**config.mk**
```make
export PLATFORM = asap7
export DESIGN_NAME = pipeline_hazard_ctrl
export DESIGN_NICKNAME = d
export VERILOG_FILES = /design/src/rtl/cpu_pkg.sv /design/src/rtl/hazard_match.sv /design/src/rtl/pipeline_hazard_ctrl.sv
export SDC_FILE = /design/constraint.sdc
export NUM_CORES = 1
export LEC_CHECK = 0
export BUFFER_PORTS_ARGS = -buffer_cell BUFx3_ASAP7_75t_R
export CAP_MARGIN = 20
export CELL_PAD_IN_SITES_DETAIL_PLACEMENT = 0
export CELL_PAD_IN_SITES_GLOBAL_PLACEMENT = 1
export CORE_MARGIN = 1
export CORE_UTILIZATION = 45
export CORNER = BC
export CTS_CLUSTER_SIZE = 20
export DETAILED_ROUTE_END_ITERATION = 12
export PLACE_DENSITY = 0.77
export SLEW_MARGIN = 20
export SYNTH_ARGS = -nofsm -noshare
export SYNTH_HDL_FRONTEND = slang
export SYNTH_HIERARCHICAL = 1
export SYNTH_MINIMUM_KEEP_SIZE = 0
export SYNTH_SLANG_ARGS = --single-unit
```
**constraint.sdc**
```tcl
# times in ps, capacitances in fF
create_clock -name clk -period 520 [get_ports clk]
set_input_delay 52 -clock clk [delete_from_list [all_inputs] [get_ports clk]]
set_output_delay 52 -clock clk [all_outputs]
set_load 0.5 [all_outputs]
```
**src/rtl/cpu_pkg.sv**
```systemverilog
// Shared types for the pipeline hazard / forwarding controller.
package cpu_pkg;

    localparam int MEM_LAT_MAX = 8;
    // Slots store register addresses at this width; narrower designs zero-extend.
    localparam int REG_AW_MAX  = 8;

    typedef enum logic [1:0] {
        FWD_REG = 2'd0,
        FWD_WB  = 2'd1,
        FWD_MEM = 2'd2
    } fwd_sel_t;

    typedef struct packed {
        logic                  valid;
        logic [REG_AW_MAX-1:0] rd;
        logic                  wre;
        logic                  is_load;
        logic                  is_mem;
    } stage_slot_t;

endpackage

```
**src/rtl/hazard_match.sv**
```systemverilog
// One source-register versus one pipeline-slot producer comparison.
module hazard_match
    import cpu_pkg::*;
#(
    parameter bit ZERO_REG = 1'b1
) (
    input  logic                  i_use,
    input  logic [REG_AW_MAX-1:0] i_src,
    input  logic                  i_valid,
    input  logic                  i_wre,
    input  logic [REG_AW_MAX-1:0] i_rd,
    output logic                  o_hit
);

    // Register 0 is hard-wired when ZERO_REG is set, so it never produces a value.
    assign o_hit = i_use & i_valid & i_wre & (i_rd == i_src) & ((|i_src) | ~ZERO_REG);

endmodule

```
**src/rtl/pipeline_hazard_ctrl.sv**
```systemverilog
// Hazard and forwarding controller for the 5-stage pipeline. Keeps a shadow of
// the EX/MEM/WB instructions and derives stall, bubble, flush and bypass selects.
module pipeline_hazard_ctrl
    import cpu_pkg::*;
#(
    parameter int REG_AW   = 4,
    parameter int MEM_LAT  = 1,
    parameter bit FWD_EN   = 1'b1,
    parameter bit ZERO_REG = 1'b1
) (
    input  logic              clk,
    input  logic              reset,
    input  logic              id_valid,
    input  logic [REG_AW-1:0] id_rs1,
    input  logic [REG_AW-1:0] id_rs2,
    input  logic [REG_AW-1:0] id_rd,
    input  logic              id_use_rs1,
    input  logic              id_use_rs2,
    input  logic              id_wre,
    input  logic              id_is_load,
    input  logic              id_is_store,
    input  logic              id_is_branch,
    input  logic              id_branch_taken,
    output logic              pc_hold,
    output logic              ifid_hold,
    output logic              ifid_flush,
    output logic              idex_bubble,
    output logic              back_hold,
    output logic              memwb_bubble,
    output logic [1:0]        fwd_a,
    output logic [1:0]        fwd_b
);

    localparam int CNT_W = $clog2(MEM_LAT_MAX);

    // Slot 0 = EX, 1 = MEM, 2 = WB.
    stage_slot_t       r_slot [3];
    logic [REG_AW-1:0] r_ex_rs1;
    logic [REG_AW-1:0] r_ex_rs2;
    logic              r_ex_use1;
    logic              r_ex_use2;
    logic [CNT_W-1:0]  r_mem_cnt;

    // Sources 0/1 are the ID operands, 2/3 the EX operands.
    logic [REG_AW_MAX-1:0] w_src [4];
    logic [3:0]            w_use;
    // w_hit[s][0/1]: ID sources vs EX/MEM, EX sources vs MEM/WB.
    logic [3:0][1:0]       w_hit;
    logic                  w_busy;
    logic                  w_stall;
    logic                  w_id_ex_hit;
    logic                  w_id_mem_hit;
    logic                  w_unused;

    assign w_src[0] = REG_AW_MAX'(id_rs1);
    assign w_src[1] = REG_AW_MAX'(id_rs2);
    assign w_src[2] = REG_AW_MAX'(r_ex_rs1);
    assign w_src[3] = REG_AW_MAX'(r_ex_rs2);
    // EX use bits are cleared for bubbles, so they already imply a valid EX slot.
    assign w_use    = {r_ex_use2, r_ex_use1, id_valid & id_use_rs2, id_valid & id_use_rs1};

    for (genvar s = 0; s < 4; s++) begin : g_src
        for (genvar t = 0; t < 2; t++) begin : g_slot
            hazard_match #(.ZERO_REG(ZERO_REG)) u_match (
                .i_use   (w_use[s]),
                .i_src   (w_src[s]),
                .i_valid (r_slot[s/2 + t].valid),
                .i_wre   (r_slot[s/2 + t].wre),
                .i_rd    (r_slot[s/2 + t].rd),
                .o_hit   (w_hit[s][t])
            );
        end
    end

    assign w_id_ex_hit  = w_hit[0][0] | w_hit[1][0];
    assign w_id_mem_hit = w_hit[0][1] | w_hit[1][1];
    assign w_busy       = (r_mem_cnt != '0);
    // A busy memory freezes everything, so a RAW stall only matters once it clears.
    assign w_stall      = ~w_busy &
                          ((w_id_ex_hit & r_slot[0].is_load) |
                           ((id_is_branch | ~FWD_EN) & (w_id_ex_hit | w_id_mem_hit)));
    assign w_unused     = ^{r_slot[1].is_mem, r_slot[2].is_load, r_slot[2].is_mem};

    function automatic fwd_sel_t fwd_pick(input logic mem_hit, input logic wb_hit,
                                          input logic mem_is_load);
        if (!FWD_EN)                   return FWD_REG;
        if (mem_hit && !mem_is_load)   return FWD_MEM;
        if (wb_hit)                    return FWD_WB;
        return FWD_REG;
    endfunction

    // Control outputs: memory busy outranks data stall outranks normal advance.
    always_comb begin
        pc_hold      = 1'b0;
        ifid_hold    = 1'b0;
        idex_bubble  = 1'b0;
        back_hold    = 1'b0;
        memwb_bubble = 1'b0;
        if (w_busy) begin
            pc_hold      = 1'b1;
            ifid_hold    = 1'b1;
            back_hold    = 1'b1;
            memwb_bubble = 1'b1;
        end else if (w_stall) begin
            pc_hold      = 1'b1;
            ifid_hold    = 1'b1;
            idex_bubble  = 1'b1;
        end
        ifid_flush = ~reset & id_valid & id_is_branch & id_branch_taken & ~w_busy & ~w_stall;
        fwd_a      = fwd_pick(w_hit[2][0], w_hit[2][1], r_slot[1].is_load);
        fwd_b      = fwd_pick(w_hit[3][0], w_hit[3][1], r_slot[1].is_load);
    end

    // Shadow pipeline advance and RAM latency countdown.
    always_ff @(posedge clk or posedge reset) begin
        if (reset) begin
            r_slot[0] <= '0;
            r_slot[1] <= '0;
            r_slot[2] <= '0;
            r_ex_rs1  <= '0;
            r_ex_rs2  <= '0;
            r_ex_use1 <= 1'b0;
            r_ex_use2 <= 1'b0;
            r_mem_cnt <= '0;
        end else if (w_busy) begin
            r_slot[2] <= '0;
            r_mem_cnt <= r_mem_cnt - CNT_W'(1);
        end else begin
            if (r_slot[0].valid && r_slot[0].is_mem)
                r_mem_cnt <= CNT_W'(MEM_LAT - 1);
            r_slot[2] <= r_slot[1];
            r_slot[1] <= r_slot[0];
            if (w_stall || !id_valid) begin
                r_slot[0] <= '0;
                r_ex_rs1  <= '0;
                r_ex_rs2  <= '0;
                r_ex_use1 <= 1'b0;
                r_ex_use2 <= 1'b0;
            end else begin
                r_slot[0] <= '{valid: 1'b1, rd: REG_AW_MAX'(id_rd), wre: id_wre,
                               is_load: id_is_load, is_mem: id_is_load | id_is_store};
                r_ex_rs1  <= id_rs1;
                r_ex_rs2  <= id_rs2;
                r_ex_use1 <= id_use_rs1;
                r_ex_use2 <= id_use_rs2;
            end
        end
    end

endmodule

```
**asap7_excerpts/config.mk**
```make
# Excerpt of asap7/config.mk
# The design's config.mk overrides what is set with ?=.
export DONT_USE_CELLS          = *x1p*_ASAP7* *xp*_ASAP7*
export DONT_USE_CELLS          += SDF* ICG*
export IO_PLACER_H             ?= M4
export IO_PLACER_V             ?= M5
export MIN_ROUTING_LAYER       ?= M2
export MIN_CLK_ROUTING_LAYER   ?= M4
export MAX_ROUTING_LAYER       ?= M7
```
**asap7_excerpts/tech.lef**
```lef
# Excerpt of asap7/lef/asap7_tech_1x_201209.lef
LAYER M2
  TYPE ROUTING ;
  DIRECTION HORIZONTAL ;
  WIDTH 0.018 ;
  PITCH 0.045 0.036 ;
END M2
LAYER M3
  TYPE ROUTING ;
  DIRECTION VERTICAL ;
  PITCH 0.036 ;
  WIDTH 0.018 ;
END M3
LAYER M4
  TYPE ROUTING ;
  DIRECTION HORIZONTAL ;
  PITCH 0.048 ;
  WIDTH 0.024 ;
END M4
LAYER M5
  TYPE ROUTING ;
  DIRECTION VERTICAL ;
  PITCH 0.048 ;
  WIDTH 0.024 ;
END M5
LAYER M6
  TYPE ROUTING ;
  DIRECTION HORIZONTAL ;
  PITCH 0.064 ;
  WIDTH 0.032 ;
END M6
LAYER M7
  TYPE ROUTING ;
  DIRECTION VERTICAL ;
  PITCH 0.064 ;
  WIDTH 0.032 ;
  TYPE ROUTING ;
  DIRECTION VERTICAL ;
END M7
# Excerpt of asap7/lef/asap7sc7p5t_28_R_1x_220121a.lef
SITE asap7sc7p5t
  CLASS CORE ;
  SIZE 0.054 BY 0.270 ;
END asap7sc7p5t
```
**asap7_excerpts/setRC.tcl**
```tcl
# Excerpt of asap7/setRC.tcl
# Resistance in kohm and capacitance in fF, per um of wire. Final timing uses extracted values instead.
set_layer_rc -layer M2 -resistance 4.62311E-02 -capacitance 1.84542E-01
set_layer_rc -layer M3 -resistance 3.63251E-02 -capacitance 1.53955E-01
set_layer_rc -layer M4 -resistance 2.03083E-02 -capacitance 1.89434E-01
set_layer_rc -layer M5 -resistance 1.93005E-02 -capacitance 1.71593E-01
set_layer_rc -layer M6 -resistance 1.18619E-02 -capacitance 1.76146E-01
set_layer_rc -layer M7 -resistance 1.25311E-02 -capacitance 1.47030E-01
set_wire_rc -signal -resistance 3.23151E-02 -capacitance 1.73323E-01
set_wire_rc -clock -resistance 5.13971E-02 -capacitance 1.44549E-01
```
**asap7_excerpts/cells.lib**
```liberty
/* An excerpt, not the whole library; the values are those that the flow read. It holds, for a
   selection of cell families, the type with the most instances after synthesis (run 1). It also
   covers part of the worst setup path after synthesis (run 1). Some of that path's arcs have their
   delay table, in full. Where several tables fit an arc's edges, the slowest sets its delay; tables
   that set no delay on this path are left out. Units and nominal conditions, the same in each file,
   are given once. Other cells, attributes and tables are omitted. */
/* asap7/lib/NLDM/asap7sc7p5t_AO_RVT_FF_nldm_211120.lib.gz */
library (asap7sc7p5t_AO_RVT_FF_nldm_211120) {
  delay_model : table_lookup;
  capacitive_load_unit (1,ff);
  leakage_power_unit : "1pW";
  time_unit : "1ps";
  voltage_unit : "1V";
  nom_temperature : 0;
  nom_voltage : 0.77;
  operating_conditions (PVT_0P77V_0C) {
    process : 1;
    temperature : 0;
    voltage : 0.77;
  }
  lu_table_template (delay_template_7x7_x1) {
    variable_1 : input_net_transition;
    variable_2 : total_output_net_capacitance;
  }
  cell (AO22x1_ASAP7_75t_R) {
    area : 0.13122;
    pin (Y) {
      direction : output;
      function : "(A1 * A2) + (B1 * B2)";
      max_capacitance : 46.08;
      timing () {
        related_pin : "B2";
        timing_sense : positive_unate;
        timing_type : combinational;
        when : "(!A1 * A2 * B1)";
        cell_fall (delay_template_7x7_x1) {
          index_1 ("5, 10, 20, 40, 80, 160, 320");
          index_2 ("0.72, 1.44, 2.88, 5.76, 11.52, 23.04, 46.08");
          values ( \
            "17.1951, 19.5608, 23.5305, 30.638, 44.1526, 70.8264, 124.064", \
            "18.5216, 20.8743, 24.8632, 31.9688, 45.4801, 72.1594, 125.401", \
            "21.5681, 23.885, 27.8604, 34.9775, 48.4837, 75.165, 128.404", \
            "26.3802, 28.7921, 32.8667, 40.063, 53.5545, 80.1212, 133.43", \
            "33.0654, 35.5845, 39.7483, 47.0205, 60.6437, 87.3766, 140.602", \
            "42.4837, 45.2581, 49.6322, 56.9862, 70.6097, 97.4319, 150.876", \
            "56.1954, 59.3576, 64.1689, 71.8814, 85.7208, 112.404, 165.674" \
          );
        }
      }
    }
    pin (A1) {
      direction : input;
      capacitance : 0.415121;
    }
    pin (A2) {
      direction : input;
      capacitance : 0.451093;
    }
    pin (B1) {
      direction : input;
      capacitance : 0.439486;
    }
    pin (B2) {
      direction : input;
      capacitance : 0.466129;
    }
  }
}
/* asap7/lib/NLDM/asap7sc7p5t_INVBUF_RVT_FF_nldm_220122.lib.gz */
library (asap7sc7p5t_INVBUF_RVT_FF_nldm_211120) {
  cell (INVx1_ASAP7_75t_R) {
    area : 0.04374;
    leakage_power () {
      value : 32.6162;
    }
    pin (Y) {
      direction : output;
      function : "!A";
      max_capacitance : 46.08;
    }
    pin (A) {
      direction : input;
      capacitance : 0.683716;
    }
  }
}
/* asap7/lib/NLDM/asap7sc7p5t_SIMPLE_RVT_FF_nldm_211120.lib.gz */
library (asap7sc7p5t_SIMPLE_RVT_FF_nldm_250407) {
  lu_table_template (delay_template_7x7) {
    variable_1 : input_net_transition;
    variable_2 : total_output_net_capacitance;
  }
  cell (NAND2x1_ASAP7_75t_R) {
    area : 0.08748;
    pin (Y) {
      direction : output;
      function : "(!A) + (!B)";
      max_capacitance : 46.08;
      timing () {
        related_pin : "B";
        timing_sense : negative_unate;
        timing_type : combinational;
        cell_rise (delay_template_7x7) {
          index_1 ("5, 10, 20, 40, 80, 160, 320");
          index_2 ("0.72, 1.44, 2.88, 5.76, 11.52, 23.04, 46.08");
          values ( \
            "6.22961, 8.31209, 12.2772, 19.9626, 35.14, 65.3641, 125.764", \
            "7.80387, 9.91639, 13.8902, 21.6295, 36.8554, 67.1283, 127.512", \
            "10.0462, 12.84, 17.2648, 25.0184, 40.2995, 70.6058, 131.058", \
            "13.3297, 16.99, 22.7989, 31.8865, 47.2529, 77.6117, 138.115", \
            "18.2496, 23.0692, 30.6842, 42.7136, 61.0688, 91.7357, 152.261", \
            "25.8527, 32.0535, 42.1948, 58.0262, 82.2779, 119.461, 180.477", \
            "38.1517, 46.3585, 59.5284, 80.5217, 112.785, 161.697, 236.168" \
          );
        }
      }
    }
    pin (A) {
      direction : input;
      capacitance : 1.07898;
    }
    pin (B) {
      direction : input;
      capacitance : 1.08055;
    }
  }
  cell (XNOR2x2_ASAP7_75t_R) {
    area : 0.16038;
    cell_leakage_power : 154.365;
    leakage_power () {
      value : 154.365;
    }
    pin (Y) {
      direction : output;
      function : "(A * B) + (!A * !B)";
      max_capacitance : 92.16;
      timing () {
        related_pin : "A";
        timing_sense : non_unate;
        timing_type : combinational;
        cell_rise (delay_template_7x7) {
          index_1 ("5, 10, 20, 40, 80, 160, 320");
          index_2 ("1.44, 2.88, 5.76, 11.52, 23.04, 46.08, 92.16");
          values ( \
            "20.7353, 23.0027, 27.0735, 34.8093, 50.057, 80.4482, 141.163", \
            "21.8907, 24.1635, 28.2302, 35.9698, 51.2082, 81.6053, 142.325", \
            "23.9129, 26.1828, 30.26, 37.9975, 53.2424, 83.6396, 144.36", \
            "26.8231, 29.0927, 33.1683, 40.911, 56.1569, 86.5518, 147.274", \
            "31.0096, 33.2846, 37.3655, 45.1078, 60.3724, 90.7595, 151.457", \
            "37.1066, 39.3993, 43.4907, 51.2607, 66.5124, 96.9251, 157.647", \
            "45.9423, 48.2674, 52.3752, 60.1464, 75.4276, 105.762, 166.506" \
          );
        }
      }
    }
    pin (A) {
      direction : input;
      capacitance : 1.08224;
    }
    pin (B) {
      direction : input;
      capacitance : 1.01434;
    }
  }
}
/* asap7/lib/NLDM/asap7sc7p5t_SEQ_RVT_FF_nldm_220123.lib */
library (asap7sc7p5t_SEQ_RVT_FF_nldm_220123) {
  cell (DFFASRHQNx1_ASAP7_75t_R) {
    area : 0.37908;
    leakage_power () {
      value : 190.671;
    }
    pin (QN) {
      direction : output;
      function : "IQN";
      max_capacitance : 46.08;
    }
    pin (CLK) {
      direction : input;
      capacitance : 0.503152;
    }
    pin (D) {
      direction : input;
      capacitance : 0.623429;
    }
    pin (RESETN) {
      direction : input;
      capacitance : 0.802909;
    }
    pin (SETN) {
      direction : input;
      capacitance : 1.16446;
    }
    ff (IQN,IQNN) {
      clear : "!SETN";
      clocked_on : "CLK";
      next_state : "!D";
      preset : "!RESETN";
    }
  }
}
```
**The excerpt's cells in the synthesized netlist (run 1)**

Cells by type:

| library cell | count | total area (um^2) |
|---|---|---|
| XNOR2x2 | 64 | 10.264 |
| INVx1 | 36 | 1.575 |
| DFFASRHQNx1 | 33 | 12.510 |
| NAND2x1 | 21 | 1.837 |
| AO22x1 | 1 | 0.131 |
| types not in the excerpt (21) | 112 | 11.868 |
| all cells | 267 | 38.185 |

**Slew, load and delay along the worst setup path after synthesis (run 1)**

Ideal clock, no wire load.

- Kind: register to output
- Clock arrival at the launching flip-flop: 0.0 ps

Arc by arc:

| library cell | timing arc | edge in and out | input slew (ps) | load capacitance (fF) | cell delay (ps) |
|---|---|---|---|---|---|
| DFFASRHQNx1 | CLK->QN | rise->fall | 0.0 | 2.93 | 45.4 |
| INVx1 | A->Y | fall->rise | 27.1 | 3.36 | 19.3 |
| XNOR2x2 | A->Y | rise->rise | 25.7 | 0.61 | 23.4 |
| AND4x1 | C->Y | rise->rise | 6.8 | 0.63 | 21.1 |
| AND4x2 | D->Y | rise->rise | 9.8 | 1.05 | 26.0 |
| NOR2x1 | A->Y | rise->fall | 10.6 | 1.10 | 9.6 |
| AO22x1 | B2->Y | fall->fall | 10.7 | 3.41 | 26.4 |
| NAND2x1 | B->Y | fall->rise | 20.9 | 1.08 | 11.6 |
| BUFx2 | A->Y | rise->rise | 14.9 | 0.50 | 14.2 |

- Data arrival time: 197.1 ps
- Required time: 468.0 ps
- Setup slack: 270.9 ps

==> results.md, run 1 <==
* Status: completed
* Worst EP arrival at between 200 and 300 ps
* Sequential Power Share at 0.365
* Layout Cells excl Fill at roughly 500
* Vias in the first global route at 2451
* Hold path endpoint: r_slot[26]
* Share of layout cells above drive strength 1 at 0.321
* Routed length on M3 at 346 µm
* Gr usage total at 0.0689
* Most Crowded Layer GR: M3
* Slew at the pin closest to its max-slew limit at 240 ps
* Layout area overhead at 25.9%
* M2 Wirelength at 232 µm
* Pwr/cell area at 4440 nW/µm²
* Avg Synthesized Cell Area at roughly 0.14 µm²
* Hold Path Stages at 3
* Vias post-DR at between 2000 and 3000
* Clock tree buffer depth at 2
* # fillers at around 500
* Overall Power at 213 µW
* Cts repair resizes at 0
* Worst hold path startpoint: id_wre
* # hold bufs at CTS at 0
* WL/cell at 1.32 µm
* Die X at 11.2 µm
* Fin. max-slew vios at 0
* First-pass GRT wire length at 1090 µm
* Register Area at 12.5 µm²
* CTS H-tree lvls at 2
* Post-synthesis simple-gate area fraction at 0.237
* CTS tree: built
* Inst Count DP at 482
* Unrepaired setup endpoints after global routing: false
* Compound-Gate Fraction of Synth Area at 0.0970
* Xor-xnor portion of the synthesized cell area at 0.269
* Num CTS Buffers at 5
* Nets at about 450
* Multi-input gate area at 23.0 µm²
* Count of different cell masters after synthesis at 26
* M2 Use GR at 0.143
* Setup Slack @ Placement at ~240 ps
* Rel. slew slack at 0.250
* Minimum clock period at 316 ps
* Detailed Routing Iterations Pass 1 at 2
* Cell row count at 33
* ANT cells at 0
* M3 Use GR at 0.148
* Adder-cell share of the synthesized area at 0
* WL final at 649 µm
* Max-Cap Viols at 0
* Worst reg2reg setup slack at 258 ps
* CP required at 468 ps
* Boundary Pins at 32
* Clock power share at 0.273
* R2r endpoint: r_ex_rs2[1]
* Routability Congestion at 0.520
* Highest clock rate at 3.17 GHz
* Worst skew pair latency at 38 ps
* Final worst slack at 204 ps
* Main combinational cell family by area after synthesis: XOR/XNOR gates
* Post-synthesis sequential area ratio at 0.328
* Post-Syn Area at 38.2 µm²
* CP Class: reg2out
* Yosys reg bits at 33
* Gate Count Post-Synth at 267
* Sw Pwr at 69.7 µW
* P_int at 144 µW
* Area of the die at 126 µm²
* Post-detail-place hpwl at roughly 520 µm
* CP startpoint kind: flop
* Crit-path slowest cell: DFFASRHQNx1
* Max incr delay on CP at around 42 ps
* GRT overflow at 0
* Final hold viol count at 0
* Drt first-iter violations at 41
* Hold slack final at 25.5 ps
* Antenna Nets Post-Route at 0
* Sw Ratio at 0.327
* Routed wire length on M4 at 47 µm
* CP dominant cell by count: AND4x2
* Combinational share of power at 0.363
* R2R depth at 8
* # setup viols final at 0
* M4 global-route usage at 0.0219
* Clock root buffer: BUFx2
* HP Class: in2reg
* Largest net degree at the start of global routing at 56
* Reg-to-Reg Start: r_slot[15]
* CP delay by family, top: simple AND/OR/NAND/NOR gates
* CP Buf/Inv Count at 2
* Kind of end point of the critical path: output pin
* Post-CTS Setup Bufs at 0
* Die Span Y at 11.2 µm
* Drt via density at 5.24
* Period utilization at 0.607
* Worst-path cell chain: INVx1 -> OR4x1 -> OR5x1 -> AND4x2 -> OAI21x1 -> AND3x2 -> AND4x2 -> BUFx3
* Port bufs at 30
* Leakage power at between 0.02 and 0.03 µW
* Initial Util at 0.467
* Core footprint at 81.8 µm²
* Commonest non-fill, non-tap cell in the layout: TIELOx1
* Clk sink count at 33
* Clock transition at path regs at between 20 and 25 ps
* Most frequent cells in the layout: TIELOx1 (96), XNOR2x2 (64), INVx1 (36)
* Clk_skew at 2.83 ps
* CP Max Fanout at 10
* VDD IR max at about 0.0013 V
* Fin Setup TNS at 0 ps
* Synthesis Warnings at 40
* Remaining DRCs at 0
-- state kept, by name, summed over array words and instances (netlist names) --
signal and count:
r_ex_rs2 4, r_mem_cnt 3, r_ex_use1 1, r_slot 20, r_ex_rs1 4, r_ex_use2 1
-- logic make-up (layout without fill, tap and decap cells) --
family | Yosys count | in the layout
and+or+nand+nor | 93 | 93
AOI/OAI and AO/OA | 30 | 30
xor gates and xnor gates | 64 | 64
DFF | 33 | 33
buffers and inverters | 45 | 75
other | 2 | 129
-- routing by layer --
metal  part of all wire  vias to the layer above
M1                    -                     1083
M2                 0.36                     1372
M3                 0.53                       90
M4                0.072                       23
M5                0.034                        0
M6                    0                        0
M7                    0                        -
-- layout make-up --
cell class | count | share of cell area
sequential | 33 | 0.260
clock buffer | 7 | 0.0127
clock inverter | 1 | 0.00152
multi-input combinational | 187 | 0.479
inverter | 36 | 0.0327
tie | 129 | 0.117
tap | 66 | 0.0400
timing repair buffer | 31 | 0.0564
-- worst reg2reg max path, stage delays in order, from the launching register on --
cell         delay, ps
DFFASRHQNx1         42
INVx1               29
OR4x1               35
OR5x1               33
AND4x2              14
OAI21x1             10
AND3x2              25
NOR2x2              32
OAI22x1             27
-- power groups by stage --
stage	logic [µW]	clock network [µW]	registers [µW]
floorplan	67.3	0	79.5
global placement	76.6	0	79.9
detailed placement	77.0	0	80.0
CTS	77.1	59.2	77.9
global route	81.5	61.9	78.2
finish	77.4	58.2	77.8
-- synth_stat cells --
cell type | instances | area (µm²)
XNOR2x2 | 64 | 10.3
INVx1 | 36 | 1.57
DFFASRHQNx1 | 33 | 12.5
NAND2x1 | 21 | 1.84
AND4x1 | 16 | 1.63
OAI22x1 | 14 | 2.04
AND2x2 | 12 | 1.05
AND3x1 | 11 | 0.962
AND4x2 | 9 | 1.05
OA21x2 | 9 | 0.919
OR4x1 | 8 | 0.816
OR5x1 | 8 | 0.933
NOR2x1 | 6 | 0.525
BUFx2 | 4 | 0.292
AO21x1 | 3 | 0.262
AOI21x1 | 2 | 0.233
BUFx3 | 2 | 0.175
AND3x2 | 1 | 0.102
AO22x1 | 1 | 0.131
BUFx12f | 1 | 0.262
BUFx4f | 1 | 0.117
BUFx6f | 1 | 0.146
NOR2x2 | 1 | 0.146
OAI21x1 | 1 | 0.117
TIEHIx1 | 1 | 0.0437
TIELOx1 | 1 | 0.0437
-- stage by stage --
stage	cell area, µm²	utilization
finish	48.1	0.588
detailed placement	47.4	0.580
global placement	47.4	0.580
floorplan	43.7	-
global route	48.1	0.588
CTS	48.1	0.588
-- worst max path at each step --
stage	start	end	depth (start not counted)
final	r_slot[15]	ifid_flush	8
after global routing	r_mem_cnt[0]	idex_bubble	4
after CTS	r_mem_cnt[1]	idex_bubble	4
after detailed placement	r_mem_cnt[1]	idex_bubble	4
after global placement	r_mem_cnt[1]	idex_bubble	4
after floorplan	r_slot[27]	pc_hold	8
No activity file was read; power rests on OpenSTA's default activity.
==> run 2: changes to the inputs <==
==> constraint.sdc (replaced) <==
# times in ps, capacitances in fF
create_clock -name clk -period 300 [get_ports clk]
set_input_delay 30 -clock clk [delete_from_list [all_inputs] [get_ports clk]]
set_output_delay 30 -clock clk [all_outputs]
set_load 0.5 [all_outputs]
==> results.md, run 2 (synthesis results as in run 1) <==
* Clock tree buffer depth at 2
* Routability Congestion at 0.532
* CP Class: reg2out
* Clock root buffer: BUFx2
* WL final at 627 µm
* Final hold viol count at 0
* Worst skew pair latency at 36 ps
* Reg-to-Reg Start: r_slot[27]
* Worst hold path startpoint: id_rd[3]
* Drt via density at 5.09
* Sw Pwr at 115 µW
* CP Max Fanout at 4
* Port bufs at 30
* CTS tree: built
* Sw Ratio at 0.314
* CP startpoint kind: flop
* P_int at 251 µW
* WL/cell at 1.28 µm
* Most frequent cells in the layout: TIELOx1 (96), XNOR2x2 (64), INVx1 (35)
* Nets at 447
* Area of the die at 126 µm²
* Fin. max-slew vios at 0
* Unrepaired setup endpoints after global routing: false
* Share of layout cells above drive strength 1 at 0.323
* Gr usage total at 0.0666
* Kind of end point of the critical path: output pin
* Highest clock rate at between 3 and 4 GHz
* Max-Cap Viols at 0
* Sequential Power Share at 0.369
* Drt first-iter violations at 13
* Worst Setup SP: r_slot[27]
* HP Class: in2reg
* # fillers at between 500 and 600
* VDD IR max at approximately 0.0022 V
* Post-CTS Setup Bufs at 0
* Pwr/cell area at 7590 nW/µm²
* Max reg flops at 20
* ANT cells at 0
* GRT overflow at 0
* Minimum clock period at 286 ps
* Vias in the first global route at 2457
* Die X at 11.2 µm
* First-pass GRT wire length at 1060 µm
* Core footprint at 81.8 µm²
* Slew at the pin closest to its max-slew limit at 77.0 ps
* Cell row count at 33
* CTS H-tree lvls at 2
* Detailed Routing Iterations Pass 1 at 3
* Clk sink count at 33
* Clk_skew at 2.56 ps
* Inst Count DP at 484
* Antenna Nets Post-Route at 0
* Largest net degree at the start of global routing at 34
* Die Span Y at 11.2 µm
* Clock power share at 0.265
* Layout area overhead at 26.2%
* Clock transition at path regs at 21 ps
* Initial Util at 0.467
* Post-detail-place hpwl at 515 µm
* Vias post-DR at between 2000 and 2500
* Leakage power at 0.0266 µW
* Num CTS Buffers at 5
* Top flop regs: r_slot: 20 flops, r_ex_rs1: 4 flops, r_ex_rs2: 4 flops
* CP required at 270 ps
* Rel. slew slack at 0.759
* Boundary Pins at 32
* Top reg by flops: r_slot
* Period utilization at 0.954
* Status: completed
* # setup viols final at 0
* Commonest non-fill, non-tap cell in the layout: TIELOx1
* Fin Setup TNS at 0 ps
* Layout Cells excl Fill at 490
* Worst EP arrival at between 200 and 300 ps
* Remaining DRCs at 0
* Combinational share of power at 0.366
## run 2: cell types whose count changed in the layout (fill, tap and decap cells not counted), sizes merged
cell / before / now
INV: 37 / 36
BUF: 38 / 39
## run 2: area by class of cell
| type | instances | area (µm²) | share of cell area |
|---|---|---|---|
| well taps | 66 | 1.92 | 0.0399 |
| clock buffers | 6 | 0.598 | 0.0124 |
| tie cells | 129 | 5.64 | 0.117 |
| inverters | 36 | 1.59 | 0.0330 |
| flip-flops and latches | 33 | 12.5 | 0.260 |
| multi-input cells | 187 | 23.0 | 0.478 |
| repair buffers | 33 | 2.89 | 0.0599 |
## run 2: per-stage QoR
stage                     setup WS (ps)  utilization  hold WS, ps  instance area (µm²)  power, µW
final                              13.9        0.589         5.16                 48.2        366
after global routing               3.56        0.589         2.36                 48.2        380
after CTS                          7.16        0.589         3.34                 48.2        368
after detailed placement           45.6        0.582         38.8                 47.6        272
after global placement             45.9        0.582         38.6                 47.6        271
after floorplan                    65.1            -         34.2                 43.7        254
## run 2: power groups by stage
stage	Clock, µW	Sequential, µW	Combinational (µW)
6_report	96.9	135	134
5_1_grt	104	136	141
4_1_cts	99.6	135	133
3_3_place_gp	0	139	133
3_5_place_dp	0	139	133
2_1_floorplan	0	138	117
## run 2: critical path: stages, from the launching register on
cell,delay (ps)
DFFASRHQNx1,52
INVx1,19
OR4x1,28
OR5x1,33
AND4x2,14
NOR2x1,10
AND3x2,25
AND4x2,25
BUFx3,12
## run 2: layer usage
metal,GRT usage,part of all wire,wire (µm)
M2,0.138,0.38,241
M3,0.143,0.52,323
M4,0.0197,0.059,37
M5,0.0221,0.040,25
M6,0,0,0
M7,0,0,0
## run 2: worst paths after layout
path | end | slack [ps] | cells after the start
setup / recovery | ifid_flush | 14 | 8
hold / removal | r_slot[30] | 5 | 3
setup reg to reg | r_ex_rs2[1] | 47 | 8
hold reg to reg | r_ex_rs2[1] | 39 | 1
max in group asynchronous | r_slot[26] | 260 | 3
min in group asynchronous | r_ex_use2 | 20 | 3
## run 2: what timing repair did
action                                  4_1_cts  5_1_grt
gates resized for setup                       0        1
hold buffers                                  0        0
endpoints found under the setup margin        0        1
==> run 3: changes to the inputs <==
--- a/config.mk
+++ b/config.mk
@@ -10,7 +10,7 @@
 export CELL_PAD_IN_SITES_DETAIL_PLACEMENT = 0
 export CELL_PAD_IN_SITES_GLOBAL_PLACEMENT = 1
 export CORE_MARGIN = 1
-export CORE_UTILIZATION = 45
+export CORE_UTILIZATION = 43
 export CORNER = BC
 export CTS_CLUSTER_SIZE = 20
 export DETAILED_ROUTE_END_ITERATION = 12
==> constraint.sdc (replaced) <==
# times in ps, capacitances in fF
create_clock -name clk -period 230 [get_ports clk]
set_input_delay 23 -clock clk [delete_from_list [all_inputs] [get_ports clk]]
set_output_delay 23 -clock clk [all_outputs]
set_load 0.5 [all_outputs]
==> results.md, run 3 (synthesis results as in run 1) <==
* Top reg by flops: r_slot
* WL final at 685 µm
* CP startpoint kind: flop
* Clock root buffer: BUFx2
* Max reg flops at 20
* Inst Count DP at a little under 500
* Largest net degree at the start of global routing at 34
* Final hold viol count at 0
* Boundary Pins at 32
* Clk sink count at 33
* Most frequent cells in the layout: TIELOx1 (96), XNOR2x2 (64), BUFx3 (41)
* Remaining DRCs at 0
* Num CTS Buffers at 5
* Antenna Nets Post-Route at 0
* WL/cell at about 1.3 µm
* Reg-to-Reg Start: r_slot[27]
* Nets at 469
* Die Span Y at 11.4 µm
* Final worst slack at -29.3 ps
* R2R depth at 10
* Vias post-DR at 2672
* Period utilization at 1.13
* First-pass GRT wire length at 1140 µm
* Detailed Routing Iterations Pass 1 at 3
* Layout area overhead at 32.5%
* CTS H-tree lvls at 2
* Unrepaired setup endpoints after global routing: true
* GRT overflow at 0
* CP Buf/Inv Count at 2
* Layout Cells excl Fill at 516
* Share of layout cells above drive strength 1 at 0.371
* R2r endpoint: r_slot[29]
* Leakage power at about 0.029 µW
* CTS tree: built
* Fin area at 50.6 µm²
* HP Class: in2reg
* Port bufs at 30
* Top flop regs: r_slot: 20 flops, r_ex_rs1: 4 flops, r_ex_rs2: 4 flops
* Fin. max-slew vios at 0
* Commonest non-fill, non-tap cell in the layout: TIELOx1
* Rel. slew slack at 0.757
* Setup crit end: ifid_flush
* Hold slack final at between 0.7 and 0.8 ps
* Failing checks: negative setup slack
* Worst skew pair latency at 38 ps
* VDD IR max at between 0.002 and 0.003 V
* Post-detail-place hpwl at 550 µm
* Worst-path cell chain: INVx2 -> OR4x1 -> OR5x1 -> AND4x2 -> OAI21x1 -> AND3x4 -> AND4x2 -> BUFx3
* Initial Util at 0.443
* Worst Setup SP: r_slot[15]
* CP delay by family, top: simple AND/OR/NAND/NOR gates
* Core footprint at 86.3 µm²
* Slew at the pin closest to its max-slew limit at between 70 and 80 ps
* Clock transition at path regs at about 25 ps
* Worst EP arrival at 236 ps
* Minimum clock period at 259 ps
* # setup viols final at 18
* Status: finished with violations
* CP Class: reg2out
* Pwr/cell area at 9860 nW/µm²
* CP dominant cell by count: AND4x2
* Routability Congestion at between 0.5 and 0.6
* Clk_skew at 3.66 ps
* Drt via density at between 5 and 6
* Dpl cell area at 48.7 µm²
* ANT cells at 0
* Die X at 11.4 µm
* Vias in the first global route at 2605
* Cell row count at 34
* Drt first-iter violations at 39
* Highest clock rate at 3.86 GHz
* Worst reg2reg setup slack at -2 ps
* Max-Cap Viols at 0
* Gr usage total at 0.0667
* Kind of end point of the critical path: output pin
* Max incr delay on CP at 45 ps
* Critical Path Stages at 8
* CP Max Fanout at 6
* Crit-path slowest cell: DFFASRHQNx1
* Clock tree buffer depth at 2
* CP required at 207 ps
* Area of the die at 130 µm²
-- run 3: cell types whose count changed in the layout (fill, tap and decap cells not counted), moves of 3 or more --
cell / change
BUFx2: +10
BUFx3: +8
BUFx6f: +4
INVx1: -3
INVx2: +3
-- run 3: area by class of cell --
class,count,area (µm²)
timing repair buffer,55,4.94
multi-input combinational,187,23.2
tie,129,5.64
sequential,33,12.5
fill,522,35.6
inverter,36,1.63
clock buffer,7,0.612
clock inverter,1,0.0729
tap,68,1.98
-- run 3: layer usage --
layer  vias to the layer above  GRT usage  wire (µm)
M7                           -          0          0
M6                           0          0          0
M5                           0     0.0190         22
M4                          22     0.0186         33
M3                          75      0.140        353
M2                        1444      0.145        275
M1                        1131          -          -
-- run 3: worst min-delay path by stage --
stage	start	endpoint	depth (start not counted)
global route	id_rs2[3]	r_ex_rs2[3]	3
finish	id_rs2[3]	r_ex_rs2[3]	3
floorplan	id_rs2[0]	r_ex_rs2[0]	2
detailed placement	r_ex_rs2[3]	r_ex_rs2[3]	1
global placement	r_ex_rs1[1]	r_ex_rs1[1]	1
CTS	id_rs2[2]	r_ex_rs2[2]	3
-- run 3: worst register-to-register path, stage by stage, from the launching register on --
cell,delay (ps)
DFFASRHQNx1,48
INVx2,12
OR4x1,26
OR5x1,32
AND4x2,15
NOR2x2,9
AND3x4,21
BUFx3,14
NOR2x2,12
BUFx6f,18
OAI22x1,14
-- run 3: metrics by stage --
stage               total power [µW]  TNS, ps   util  worst slack (ps)
floorplan                        332        0      -              1.27
finish                           499     -163  0.587             -29.3
CTS                              497     -179  0.581             -31.1
global placement                 361        0  0.564              6.33
detailed placement               362        0  0.564              6.49
global route                     516     -291  0.587             -36.6
-- run 3: power by group --
group	internal [µW]	total [µW]	switching (µW)	leakage, µW
combinational	112	191	78.7	0.0244
clock	56.6	133	76.3	0.000462
sequential	167	175	7.81	0.00369
-- run 3: what timing repair did --
item,4_1_cts,5_1_grt
hold endpoints to repair,8,1
gates resized for setup,2,9
pin swaps,19,15
setup buffers,3,1
hold buffers,8,1
cloned,0,1
setup endpoints to repair,8,23
